### config.mk
export PLATFORM = ihp-sg13g2
export DESIGN_NAME = x_iddr_deser
export DESIGN_NICKNAME = d
export VERILOG_FILES = /design/src/rtl/x_iddr_pkg.sv /design/src/rtl/x_iddr_cap.sv /design/src/rtl/x_iddr_deser.sv
export SDC_FILE = /design/constraint.sdc
export NUM_CORES = 1
export LEC_CHECK = 0
export ABC_AREA = 1
export BUFFER_PORTS_ARGS = -buffer_cell sg13g2_buf_2
export CORE_AREA = 18 18 81 84
export CTS_BUF_LIST = sg13g2_buf_16
export DETAILED_ROUTE_END_ITERATION = 10
export DIE_AREA = 0 0 99 102
export PLACE_DENSITY = 0.51
export RECOVER_POWER = 50
export SLEW_MARGIN = 30
export SYNTH_ARGS = -nofsm -noshare
export SYNTH_HDL_FRONTEND = slang
export SYNTH_SLANG_ARGS = --single-unit
### constraint.sdc
create_clock -name C -period 1.9 [get_ports C]
set_input_delay 0.095 -clock C [delete_from_list [all_inputs] [get_ports C]]
set_output_delay 0.095 -clock C [all_outputs]
set_load 0.05 [all_outputs]
### src/rtl/x_iddr_pkg.sv
// Shared types and elaboration helpers for the DDR input deserializer.
// Imported by x_iddr_cap and x_iddr_deser.
package x_iddr_pkg;

  // Phase of the rise/fall pairing: EVEN pairs (r[t], f[t]), ODD pairs (f[t-1], r[t]).
  typedef enum logic {
    PH_EVEN = 1'b0,
    PH_ODD  = 1'b1
  } phase_t;

  function automatic int cnt_width(input int ratio);
    int w;
    w = 1;
    while ((1 << w) < (ratio / 2)) begin
      w++;
    end
    return w;
  endfunction

  function automatic bit ratio_ok(input int ratio);
    return (ratio >= 2) && ((ratio % 2) == 0);
  endfunction

endpackage

### src/rtl/x_iddr_cap.sv
// Per-pin DDR capture: rise, fall and held-fall flops plus the pairing mux.
// o_pair[0] is the earlier bit of the pair, o_pair[1] the later one.
module x_iddr_cap
  import x_iddr_pkg::*;
#(
  parameter logic INIT = 1'b0
) (
  input  logic       i_c,
  input  logic       i_rn,
  input  logic       i_ce,
  input  logic       i_d,
  input  logic       i_odd,
  output logic [1:0] o_pair
);

  logic r_rise;
  logic r_fall;
  logic r_fall_hold;

  always_ff @(posedge i_c or negedge i_rn) begin
    if (!i_rn) begin
      r_rise      <= INIT;
      r_fall_hold <= INIT;
    end else if (i_ce) begin
      r_rise      <= i_d;
      r_fall_hold <= r_fall;
    end
  end

  // The falling-edge sample is free-running; only rising-edge logic honours CE.
  always_ff @(negedge i_c or negedge i_rn) begin
    if (!i_rn) begin
      r_fall <= INIT;
    end else begin
      r_fall <= i_d;
    end
  end

  always_comb begin
    o_pair = {r_fall, r_rise};
    if (i_odd) begin
      o_pair = {r_rise, r_fall_hold};
    end
  end

endmodule

### src/rtl/x_iddr_deser.sv
// DDR input deserializer: pairs rise/fall samples per pin and assembles RATIO-bit
// words per pin with a shared counter, phase (bitslip) state and valid strobe.
module x_iddr_deser
  import x_iddr_pkg::*;
#(
  parameter int   DW    = 1,
  parameter int   RATIO = 4,
  parameter logic INIT  = 1'b0
) (
  input  logic                C,
  input  logic                RN,
  input  logic                CE,
  input  logic [DW-1:0]       D,
  input  logic                BITSLIP,
  output logic [DW*RATIO-1:0] Q,
  output logic                Q_VALID
);

  localparam int              HALF     = RATIO / 2;
  localparam int              CW       = cnt_width(RATIO);
  localparam logic [CW-1:0]   CNT_LAST = CW'(HALF - 1);

  if (!ratio_ok(RATIO)) begin : g_bad_ratio
    $error("x_iddr_deser: RATIO must be even and at least 2");
  end

  phase_t              r_phase;
  phase_t              w_phase_next;
  logic [CW-1:0]       r_cnt;
  logic [CW-1:0]       w_cnt_next;
  logic                r_primed;
  logic [DW*RATIO-1:0] r_shift;
  logic [DW*RATIO-1:0] w_word;
  logic                w_odd;
  logic                w_accept;
  logic                w_shift;
  logic                w_done;

  assign w_odd = (r_phase == PH_ODD);

  for (genvar gi = 0; gi < DW; gi++) begin : g_pin
    logic [1:0] w_pair;

    x_iddr_cap #(
      .INIT(INIT)
    ) u_cap (
      .i_c   (C),
      .i_rn  (RN),
      .i_ce  (CE),
      .i_d   (D[gi]),
      .i_odd (w_odd),
      .o_pair(w_pair)
    );

    // New pair enters at the top so the earliest bit drifts down to bit 0.
    assign w_word[gi*RATIO +: RATIO] = RATIO'({w_pair, r_shift[gi*RATIO +: RATIO]} >> 2);
  end

  // The first enabled edge after reset only fills the rise flop; pairing starts after it.
  always_comb begin
    w_accept     = CE && r_primed;
    w_shift      = w_accept && !(BITSLIP && !w_odd);
    w_done       = w_shift && (r_cnt == CNT_LAST);
    w_phase_next = r_phase;
    w_cnt_next   = r_cnt;
    if (w_accept && BITSLIP) begin
      w_phase_next = w_odd ? PH_EVEN : PH_ODD;
    end
    if (w_done) begin
      w_cnt_next = '0;
    end else if (w_shift) begin
      w_cnt_next = r_cnt + 1'b1;
    end
  end

  always_ff @(posedge C or negedge RN) begin
    if (!RN) begin
      r_phase  <= PH_EVEN;
      r_cnt    <= '0;
      r_primed <= 1'b0;
      r_shift  <= '0;
      Q        <= '0;
      Q_VALID  <= 1'b0;
    end else begin
      Q_VALID <= w_done;
      if (CE) begin
        r_primed <= 1'b1;
        r_phase  <= w_phase_next;
        r_cnt    <= w_cnt_next;
        if (w_shift) begin
          r_shift <= w_word;
        end
        if (w_done) begin
          Q <= w_word;
        end
      end
    end
  end

endmodule
-- Yosys cells after proc, flatten, opt, wreduce, memory -nomap -nowiden
Index checks and enable logic that the tools add are counted.
Widths: inputs -> output; s select.
- output and inout bits: 5
- register bits: 15
- input port bits: 5
- logic and storage cells: 26
- reduce and logical (&&, ||, !) cells: 12
- muxes and demuxes: 4
- $add $sub $neg: 1
- operator list (cell ; number):
    $reduce_and 2->1 ; 4
    $logic_and 1x1->1 ; 5
    $mux 1 ; 3
    $logic_not 1->1 ; 2
    $mux 2 ; 1
    $reduce_bool 2->1 ; 1
    $add 1x1->1 const B ; 1

-- Logic depth before layout (Yosys ltp)
Gate-level depths: netlist (run 1).
- depth in word-level cells: 7
- mapped depth: 6
- mapped depth without buffers: 6

-- Hierarchy
Synthesis (run 1) repeated with hierarchy kept, for this count alone.
- cells, all modules: 60
- area total of the unflattened synthesis: 1052.4 um^2
- modules (own cells, without submodules) (module ; cells an instance ; seq. area each (um^2) ; times used ; area each (um^2)):
    x_iddr_deser ; 42 ; 489.9 ; 1 ; 751.2
    x_iddr_cap ; 18 ; 147.0 ; 1 ; 301.2

==> results.json, run 1 <==
{
  "status": "completed",
  "numPortBuffers": 9,
  "fin_worst_skew_ns": 0.0414,
  "final_max_slew_viol_count": 0,
  "setup_tns_ns": 0,
  "start_util": 0.241,
  "die_h_um": 102,
  "synth-seq-area-share": 0.659,
  "maxCapViolations": 0,
  "wl_per_cell_um": 20.2,
  "synth_warnings": 1,
  "std_cell_rows": 17,
  "grt_overflow": 0,
  "numCtsBuffers": 3,
  "fin_ws_ns": 0.390,
  "drive_gt1_frac": 0.242,
  "max_slew_margin": 0.908,
  "dieArea_um2": 10100,
  "synth_area_per_cell_um2": 19.0,
  "cts_tree": "done",
  "clkTransAtPathRegs_ns": 0.02,
  "p_per_area_nw_per_um2": 857,
  "grt_use_total": 0.0219,
  "start_kind": "flip-flop",
  "die_x_um": 99,
  "vias_per_cell": 5.15,
  "area_growth_pct": 24.2,
  "worstMarginPinSlew_ns": 0.230,
  "vdd_drop_max_mv": 5.01,
  "synth_largest_area_cell": "dfrbpq_1",
  "hold_class": "input pin to flip-flop",
  "antenna_found_initial": 0,
  "root_buffer": "buf_16",
  "grt_pass1_wl_mm": 2.23,
  "netlist_top_cells_area": "dfrbpq_1 66%, nand2_1 12%, mux2_2 4.1%",
  "grt_max_degree": 9,
  "hpwl_mm": 1.06,
  "yosysTopAreaCellShare": 0.659,
  "gp_congestion": 0.489,
  "synth_nets": 56,
  "drc": 0,
  "syn_inst": 51,
  "vias": 340,
  "postCtsSetupBuffers": 0,
  "grt_pass1_vias": 375,
  "synth.most_common_cell": "nand2_1",
  "synth-main-ff-cell": "dfrbpq_1",
  "clk_latency_ns": 0.16,
  "critPathKind": "flip-flop to flip-flop",
  "hold_viol": 0,
  "synth-seq-cells": 13,
  "firstDrtPassIters": 3,
  "drv_fanout": 0,
  "synth.top_cells.by_count": "16 x nand2_1, 13 x dfrbpq_1, 6 x inv_1",
  "htree_levels": 1,
  "io_pins": 10,
  "crit_path_end_kind": "flip-flop",
  "synth_cell_types": 12,
  "syn_area_um2": 967,
  "path_max_fanout": 2,
  "final_nets": 72,
  "crit_arrival_ns": 1.51,
  "setup_violations": 0,
  "cts.sinks": 13,
  "n_antenna_cell": 0,
  "place_ws_ns": 0.434,
  "ant_nets": 0,
  "clock_path_buffers": 2,
  "routed_wl_mm": 1.33,
  "nWellTaps": 0,
  "cts_resized": 0,
  "rsz0062_at_grt": "no",
  "drt_iter0_drc": 23,
  "leakage_uw": 0.181,
  "cp.required_ns": 1.90,
  "postCtsHoldBufs": 0,
  "design.core.area_um2": 4010
}
-- registers in the layout, summed over array words and instances (netlist names) --
signal	count
Q	4
r_shift	2
Q_VALID	1
g_pin.u_cap.r_fall	1
g_pin.u_cap.r_fall_hold	1
g_pin.u_cap.r_rise	1
r_cnt	1
r_phase	1
r_primed	1
-- cell families (layout without fill, tap and decap cells) --
| group | Yosys count | in the layout | share of synthesized area |
|---|---|---|---|
| DFF | 13 | 13 | 0.659 |
| AOI/OAI and AO/OA | 2 | 2 | 0.0188 |
| muxes | 2 | 2 | 0.0413 |
| buffers and inverters | 6 | 21 | 0.0338 |
| and+or+nand+nor | 26 | 26 | 0.218 |
| xor gates and xnor gates | 2 | 2 | 0.0300 |
-- per-stage QoR --
| step | power (uW) | cell area [um2] | cells | util | hold WS [ns] |
|---|---|---|---|---|---|
| after CTS | 1040 | 1200 | 66 | 0.300 | 0.177 |
| after global routing | 1080 | 1200 | 66 | 0.300 | 0.185 |
| final | 1030 | 1200 | 66 | 0.300 | 0.181 |
| after detailed placement | 731 | 1060 | 62 | 0.265 | 0.280 |
| after global placement | 727 | 1060 | 62 | 0.265 | 0.274 |
| after floorplan | 667 | 967 | 51 | - | 0.192 |
-- cell usage in the layout (no fill, tap or decap) --
master    synthesis  layout
buf_1             0       4
buf_16            0       3
buf_2             0       7
dfrbpq_1         13      13
inv_1             6       7
mux2_2            2       2
nand2_1          16      16
nand2_2           2       2
nand3_1           4       4
nor2_1            2       2
nor2_2            1       1
o21ai_1           2       2
or2_2             1       1
xnor2_1           1       1
xor2_1            1       1
-- report_power, final --
group / switching (uW) / internal, uW
Sequential: 36.6 / 488
Combinational: 128 / 63.8
Clock: 79.5 / 233
-- path summary, 6_finish.rpt --
path	startpoint	end	slack (ns)	depth (start not counted)
worst max-delay path	g_pin[0].u_cap.r_fall	Q[3]	0.39	4
worst min-delay path	D	g_pin[0].u_cap.r_rise	0.18	2
worst max register to register	g_pin[0].u_cap.r_fall	Q[3]	0.39	4
worst min register to register	Q[2]	Q[2]	0.28	2
max in group asynchronous	RN	g_pin[0].u_cap.r_fall	0.70	1
min in group asynchronous	RN	r_primed	0.27	1
-- per-layer routing --
metal | routed length (um) | global-route usage | up-vias
Metal5 | 0 | 0 | -
Metal4 | 0 | 0 | 0
Metal3 | 695 | 0.0401 | 0
Metal2 | 637 | 0.0480 | 141
Metal1 | - | - | 199
-- cell type report --
class                   instances  area (um2)
clock buffers                   3         136
clock inverters                 2        10.9
fillers                       275        2810
inverters                       5        27.2
multi-input cells              32         298
flip-flops and latches         13         637
repair buffers                 11        92.5
-- worst max-delay path, cell delays in order (launching register included) --
cell	delay [ns]
dfrbpq_1	0.18
nand2_1	0.05
nand2_1	0.05
nand3_1	0.08
nand2_1	0.05
No activity file was read; power rests on OpenSTA's default activity.
==> inputs of run 2 (changes only) <==
==> constraint.sdc (replaced) <==
create_clock -name C -period 1.5 [get_ports C]
set_input_delay 0.075 -clock C [delete_from_list [all_inputs] [get_ports C]]
set_output_delay 0.075 -clock C [all_outputs]
set_load 0.05 [all_outputs]
==> run 2 against run 1 <==
Compared with the run above: global-route usage is essentially flat; highest routed layer unchanged; via count grew 0.59%; combinational power is 27% higher.
==> results.json, run 2 (same netlist as run 1, synthesis figures left out) <==
{
  "clk_latency_ns": 0.16,
  "path_max_fanout": 2,
  "clock_path_buffers": 2,
  "n_antenna_cell": 0,
  "drt_iter0_drc": 27,
  "numCtsBuffers": 3,
  "regMostFlops": "Q",
  "status": "completed",
  "maxCapViolations": 0,
  "mostFrequentLayoutCells": "16 x nand2_1, 13 x dfrbpq_1, 7 x inv_1, 7 x buf_2",
  "routed_wl_mm": 1.33,
  "cts_resized": 0,
  "worstMarginPinSlew_ns": 0.230,
  "grt_max_degree": 9,
  "io_pins": 10,
  "wl_per_cell_um": 20.1,
  "hold_viol": 0,
  "max_slew_margin": 0.908,
  "leakage_uw": 0.181,
  "root_buffer": "buf_16",
  "grt_pass1_wl_mm": 2.22,
  "gp_congestion": 0.489,
  "fin_worst_skew_ns": 0.0416,
  "drv_fanout": 0,
  "ant_nets": 0,
  "rsz0062_at_grt": "no",
  "nWellTaps": 0,
  "setup_tns_ns": 0,
  "dieArea_um2": 10100,
  "reg2reg_from": "g_pin[0].u_cap.r_fall",
  "largest_reg_flops": 4,
  "grt_pass1_vias": 372,
  "drive_gt1_frac": 0.242,
  "cts.sinks": 13,
  "vdd_drop_max_mv": 6.34,
  "postCtsSetupBuffers": 0,
  "reg_top3": "Q: 4 flops, r_shift: 2 flops",
  "crit_start": "g_pin[0].u_cap.r_fall",
  "multiInputGateArea_um2": 298,
  "clkTransAtPathRegs_ns": 0.02,
  "vias_per_cell": 5.18,
  "hold_class": "input pin to flip-flop",
  "postCtsHoldBufs": 0,
  "area_growth_pct": 24.2,
  "p_per_area_nw_per_um2": 1090,
  "crit_arrival_ns": 1.31,
  "worst-path-buf-inv": 0,
  "area.sequential_um2": 637,
  "finalCoreUtilization": 0.300,
  "die_x_um": 99,
  "final_common_cell": "nand2_1",
  "start_kind": "flip-flop",
  "start_util": 0.241,
  "setup_violations": 0,
  "grt_overflow": 0,
  "cpPeakStageDelay_ns": 0.18,
  "critPathKind": "flip-flop to flip-flop",
  "crit_path_end_kind": "flip-flop",
  "fill_cells": 274,
  "die_h_um": 102,
  "cts_tree": "done",
  "final_max_slew_viol_count": 0,
  "htree_levels": 1,
  "firstDrtPassIters": 3,
  "drc": 0,
  "worstHoldStart": "D",
  "design.core.area_um2": 4010,
  "final_nets": 72,
  "antenna_found_initial": 0,
  "hpwl_mm": 1.06,
  "critPathTopFamily": "simple AND/OR/NAND/NOR gates",
  "slowest_stage": "dfrbpq_1",
  "crit_path_frequent_cell": "nand2_1",
  "vias": 342,
  "cp.required_ns": 1.50,
  "worstPathCellList": "nand2_1 > nand2_1 > nand3_1 > nand2_1",
  "grt_use_total": 0.0218,
  "std_cell_rows": 17,
  "numPortBuffers": 9
}
run 2: cell counts in the layout (fill, tap and decap cells not counted):
No cell type changed its count.
run 2: final timing paths:
kind	end	slack, ns	depth (start not counted)
min in group asynchronous	r_primed	0.24	1
max in group asynchronous	g_pin[0].u_cap.r_fall	0.53	1
max reg2reg	Q[3]	0.19	4
min reg2reg	Q[2]	0.28	2
max	Q[3]	0.19	4
min	g_pin[0].u_cap.r_rise	0.16	2
run 2: layout make-up:
class                      instances  share of cell area
clock buffer                       3               0.113
clock inverter                     2             0.00906
inverter                           5              0.0227
multi-input combinational         32               0.248
sequential                        13               0.530
timing repair buffer              11              0.0770
run 2: per-layer routing:
layer	track usage	wire, um	vias up
Metal4	0	0	0
Metal2	0.0480	645	143
Metal5	0	0	-
Metal3	0.0398	682	0
Metal1	-	-	199
run 2: stage by stage:
step / hold WS (ns) / setup WS [ns] / cells / cell area [um2] / power [uW]
2_1_floorplan: 0.172 / 0.258 / 51 / 967 / 845
3_3_place_gp: 0.274 / 0.240 / 62 / 1060 / 921
3_5_place_dp: 0.280 / 0.234 / 62 / 1060 / 926
4_1_cts: 0.157 / 0.184 / 66 / 1200 / 1320
5_1_grt: 0.165 / 0.137 / 66 / 1200 / 1370
6_report: 0.160 / 0.189 / 66 / 1200 / 1310
run 2: where the power goes:
part | switching, uW | total, uW | internal (uW)
clock | 102 | 397 | 295
combinational | 162 | 243 | 80.8
sequential | 46.4 | 665 | 619
==> inputs of run 3 (changes only) <==
--- a/config.mk
+++ b/config.mk
@@ -11,7 +11,7 @@
 export CTS_BUF_LIST = sg13g2_buf_16
 export DETAILED_ROUTE_END_ITERATION = 10
 export DIE_AREA = 0 0 99 102
-export PLACE_DENSITY = 0.51
+export PLACE_DENSITY = 0.53
 export RECOVER_POWER = 50
 export SLEW_MARGIN = 30
 export SYNTH_ARGS = -nofsm -noshare
==> run 3 against run 2 <==
Compared with the run above: non-clock buffer count is the same; global-route usage is essentially flat; cell area is the same; critical endpoint unchanged.
==> results.json, run 3 (same netlist as run 1, synthesis figures left out) <==
{
  "grt.busiest_layer": "Metal2",
  "leakage_uw": 0.181,
  "io_pins": 10,
  "reg_top3": "Q: 4 flops, r_shift: 2 flops",
  "grt_overflow": 0,
  "nWellTaps": 0,
  "largest_reg_flops": 4,
  "switching_share": 0.238,
  "fill_cells": 275,
  "grt_pass1_wl_mm": 2.28,
  "dieArea_um2": 10100,
  "final_common_cell": "nand2_1",
  "place_ws_ns": 0.219,
  "maxCapViolations": 0,
  "worstMarginPinSlew_ns": 0.216,
  "hpwl_mm": 1.04,
  "r2r-end": "Q[3]",
  "numPortBuffers": 9,
  "vias_per_cell": 5.58,
  "comb_power_share": 0.185,
  "cpPeakStageDelay_ns": 0.18,
  "hold_ws_ns": 0.161,
  "final_max_slew_viol_count": 0,
  "wl_per_cell_um": 20.5,
  "regMostFlops": "Q",
  "postCtsHoldBufs": 0,
  "crit_path_end": "Q[3]",
  "power_uw": 1310,
  "cp.required_ns": 1.50,
  "clock_path_buffers": 2,
  "p_per_area_nw_per_um2": 1090,
  "antenna_found_initial": 0,
  "crit_path_frequent_cell": "nand2_1",
  "use_metal2": 0.0437,
  "reg2reg_from": "g_pin[0].u_cap.r_fall",
  "hold_viol": 0,
  "crit_start": "g_pin[0].u_cap.r_fall",
  "ff2ff_path_depth": 4,
  "rsz0062_at_grt": "no",
  "firstDrtPassIters": 4,
  "use_metal3": 0.0435,
  "cts_resized": 0,
  "max_slew_margin": 0.914,
  "path_max_fanout": 2,
  "numCtsBuffers": 3,
  "fin_ws_ns": 0.175,
  "mostFrequentLayoutCells": "16 x nand2_1, 13 x dfrbpq_1, 7 x inv_1, 7 x buf_2",
  "routed_wl_mm": 1.36,
  "vias": 368,
  "n_antenna_cell": 0,
  "grt_use_total": 0.0219,
  "worstHoldStart": "D",
  "start_util": 0.241,
  "fin_worst_skew_ns": 0.0446,
  "drt_iter0_drc": 5,
  "critPathKind": "flip-flop to flip-flop",
  "ant_nets": 0,
  "vdd_drop_max_mv": 7.67,
  "drive_gt1_frac": 0.242,
  "gp_congestion": 0.498,
  "start_kind": "flip-flop",
  "status": "completed",
  "cts_tree": "done",
  "metal4_usage": 0,
  "setup_tns_ns": 0,
  "crit_arrival_ns": 1.33,
  "crit_path_end_kind": "flip-flop",
  "drc": 0,
  "grt_max_degree": 9,
  "grt_pass1_vias": 394,
  "cts.sinks": 13,
  "worstPathCellList": "nand2_1 > nand2_1 > nand3_1 > nand2_1",
  "std_cell_rows": 17,
  "instances_no_fill": 66,
  "slowest_stage": "dfrbpq_1",
  "postCtsSetupBuffers": 0,
  "setup_violations": 0,
  "p_seq_frac": 0.510,
  "area_growth_pct": 24.2,
  "pwr-share-clk": 0.305,
  "root_buffer": "buf_16",
  "rrSetupSlack_ns": 0.18,
  "htree_levels": 1,
  "dp_cells": 62,
  "clkTransAtPathRegs_ns": 0.03,
  "design.core.area_um2": 4010,
  "drv_fanout": 0,
  "netSwitchingPower_uw": 310,
  "clk_latency_ns": 0.16,
  "die_h_um": 102,
  "p_int_uw": 994,
  "die_x_um": 99,
  "hold_class": "input pin to flip-flop",
  "final_nets": 72
}
## run 3: cell counts in the layout (fill, tap and decap cells not counted)
Identical to the previous run, type by type.
## run 3: worst min path at each step
stage / endpoint / cells past startpoint
2_1_floorplan: Q[0] / 0
6_report: g_pin[0].u_cap.r_rise / 2
3_5_place_dp: Q[0] / 2
3_3_place_gp: Q[0] / 2
5_1_grt: g_pin[0].u_cap.r_rise / 2
4_1_cts: g_pin[0].u_cap.r_rise / 2
## run 3: layout make-up
| type | instances | area, um2 | area share |
|---|---|---|---|
| multi-input combinational | 32 | 298 | 0.248 |
| timing repair buffer | 11 | 92.5 | 0.0770 |
| clock inverter | 2 | 10.9 | 0.00906 |
| clock buffer | 3 | 136 | 0.113 |
| sequential | 13 | 637 | 0.530 |
| inverter | 5 | 27.2 | 0.0227 |
## run 3: power groups by stage
stage               clock, uW  sequential, uW  combinational, uW
finish                    397             666                242
global route              421             682                269
CTS                       405             669                250
detailed placement       4.97             672                250
global placement         4.97             669                248
floorplan                4.97             744               96.2
## run 3: through the flow
stage	utilization	area (um2)
6_report	0.300	1200
4_1_cts	0.300	1200
3_5_place_dp	0.265	1060
5_1_grt	0.300	1200
3_3_place_gp	0.265	1060
2_1_floorplan	-	967
## run 3: routing by layer
metal	vias to the layer above	wire (um)
Metal5	-	0
Metal2	167	639
Metal3	0	716
Metal4	0	0
Metal1	201	-
## run 3: critical path: cells and delay by family (launching register included)
kind | cells | cell delay (ns)
flip-flops | 1 | 0.18
AND/OR/NAND/NOR | 4 | 0.23
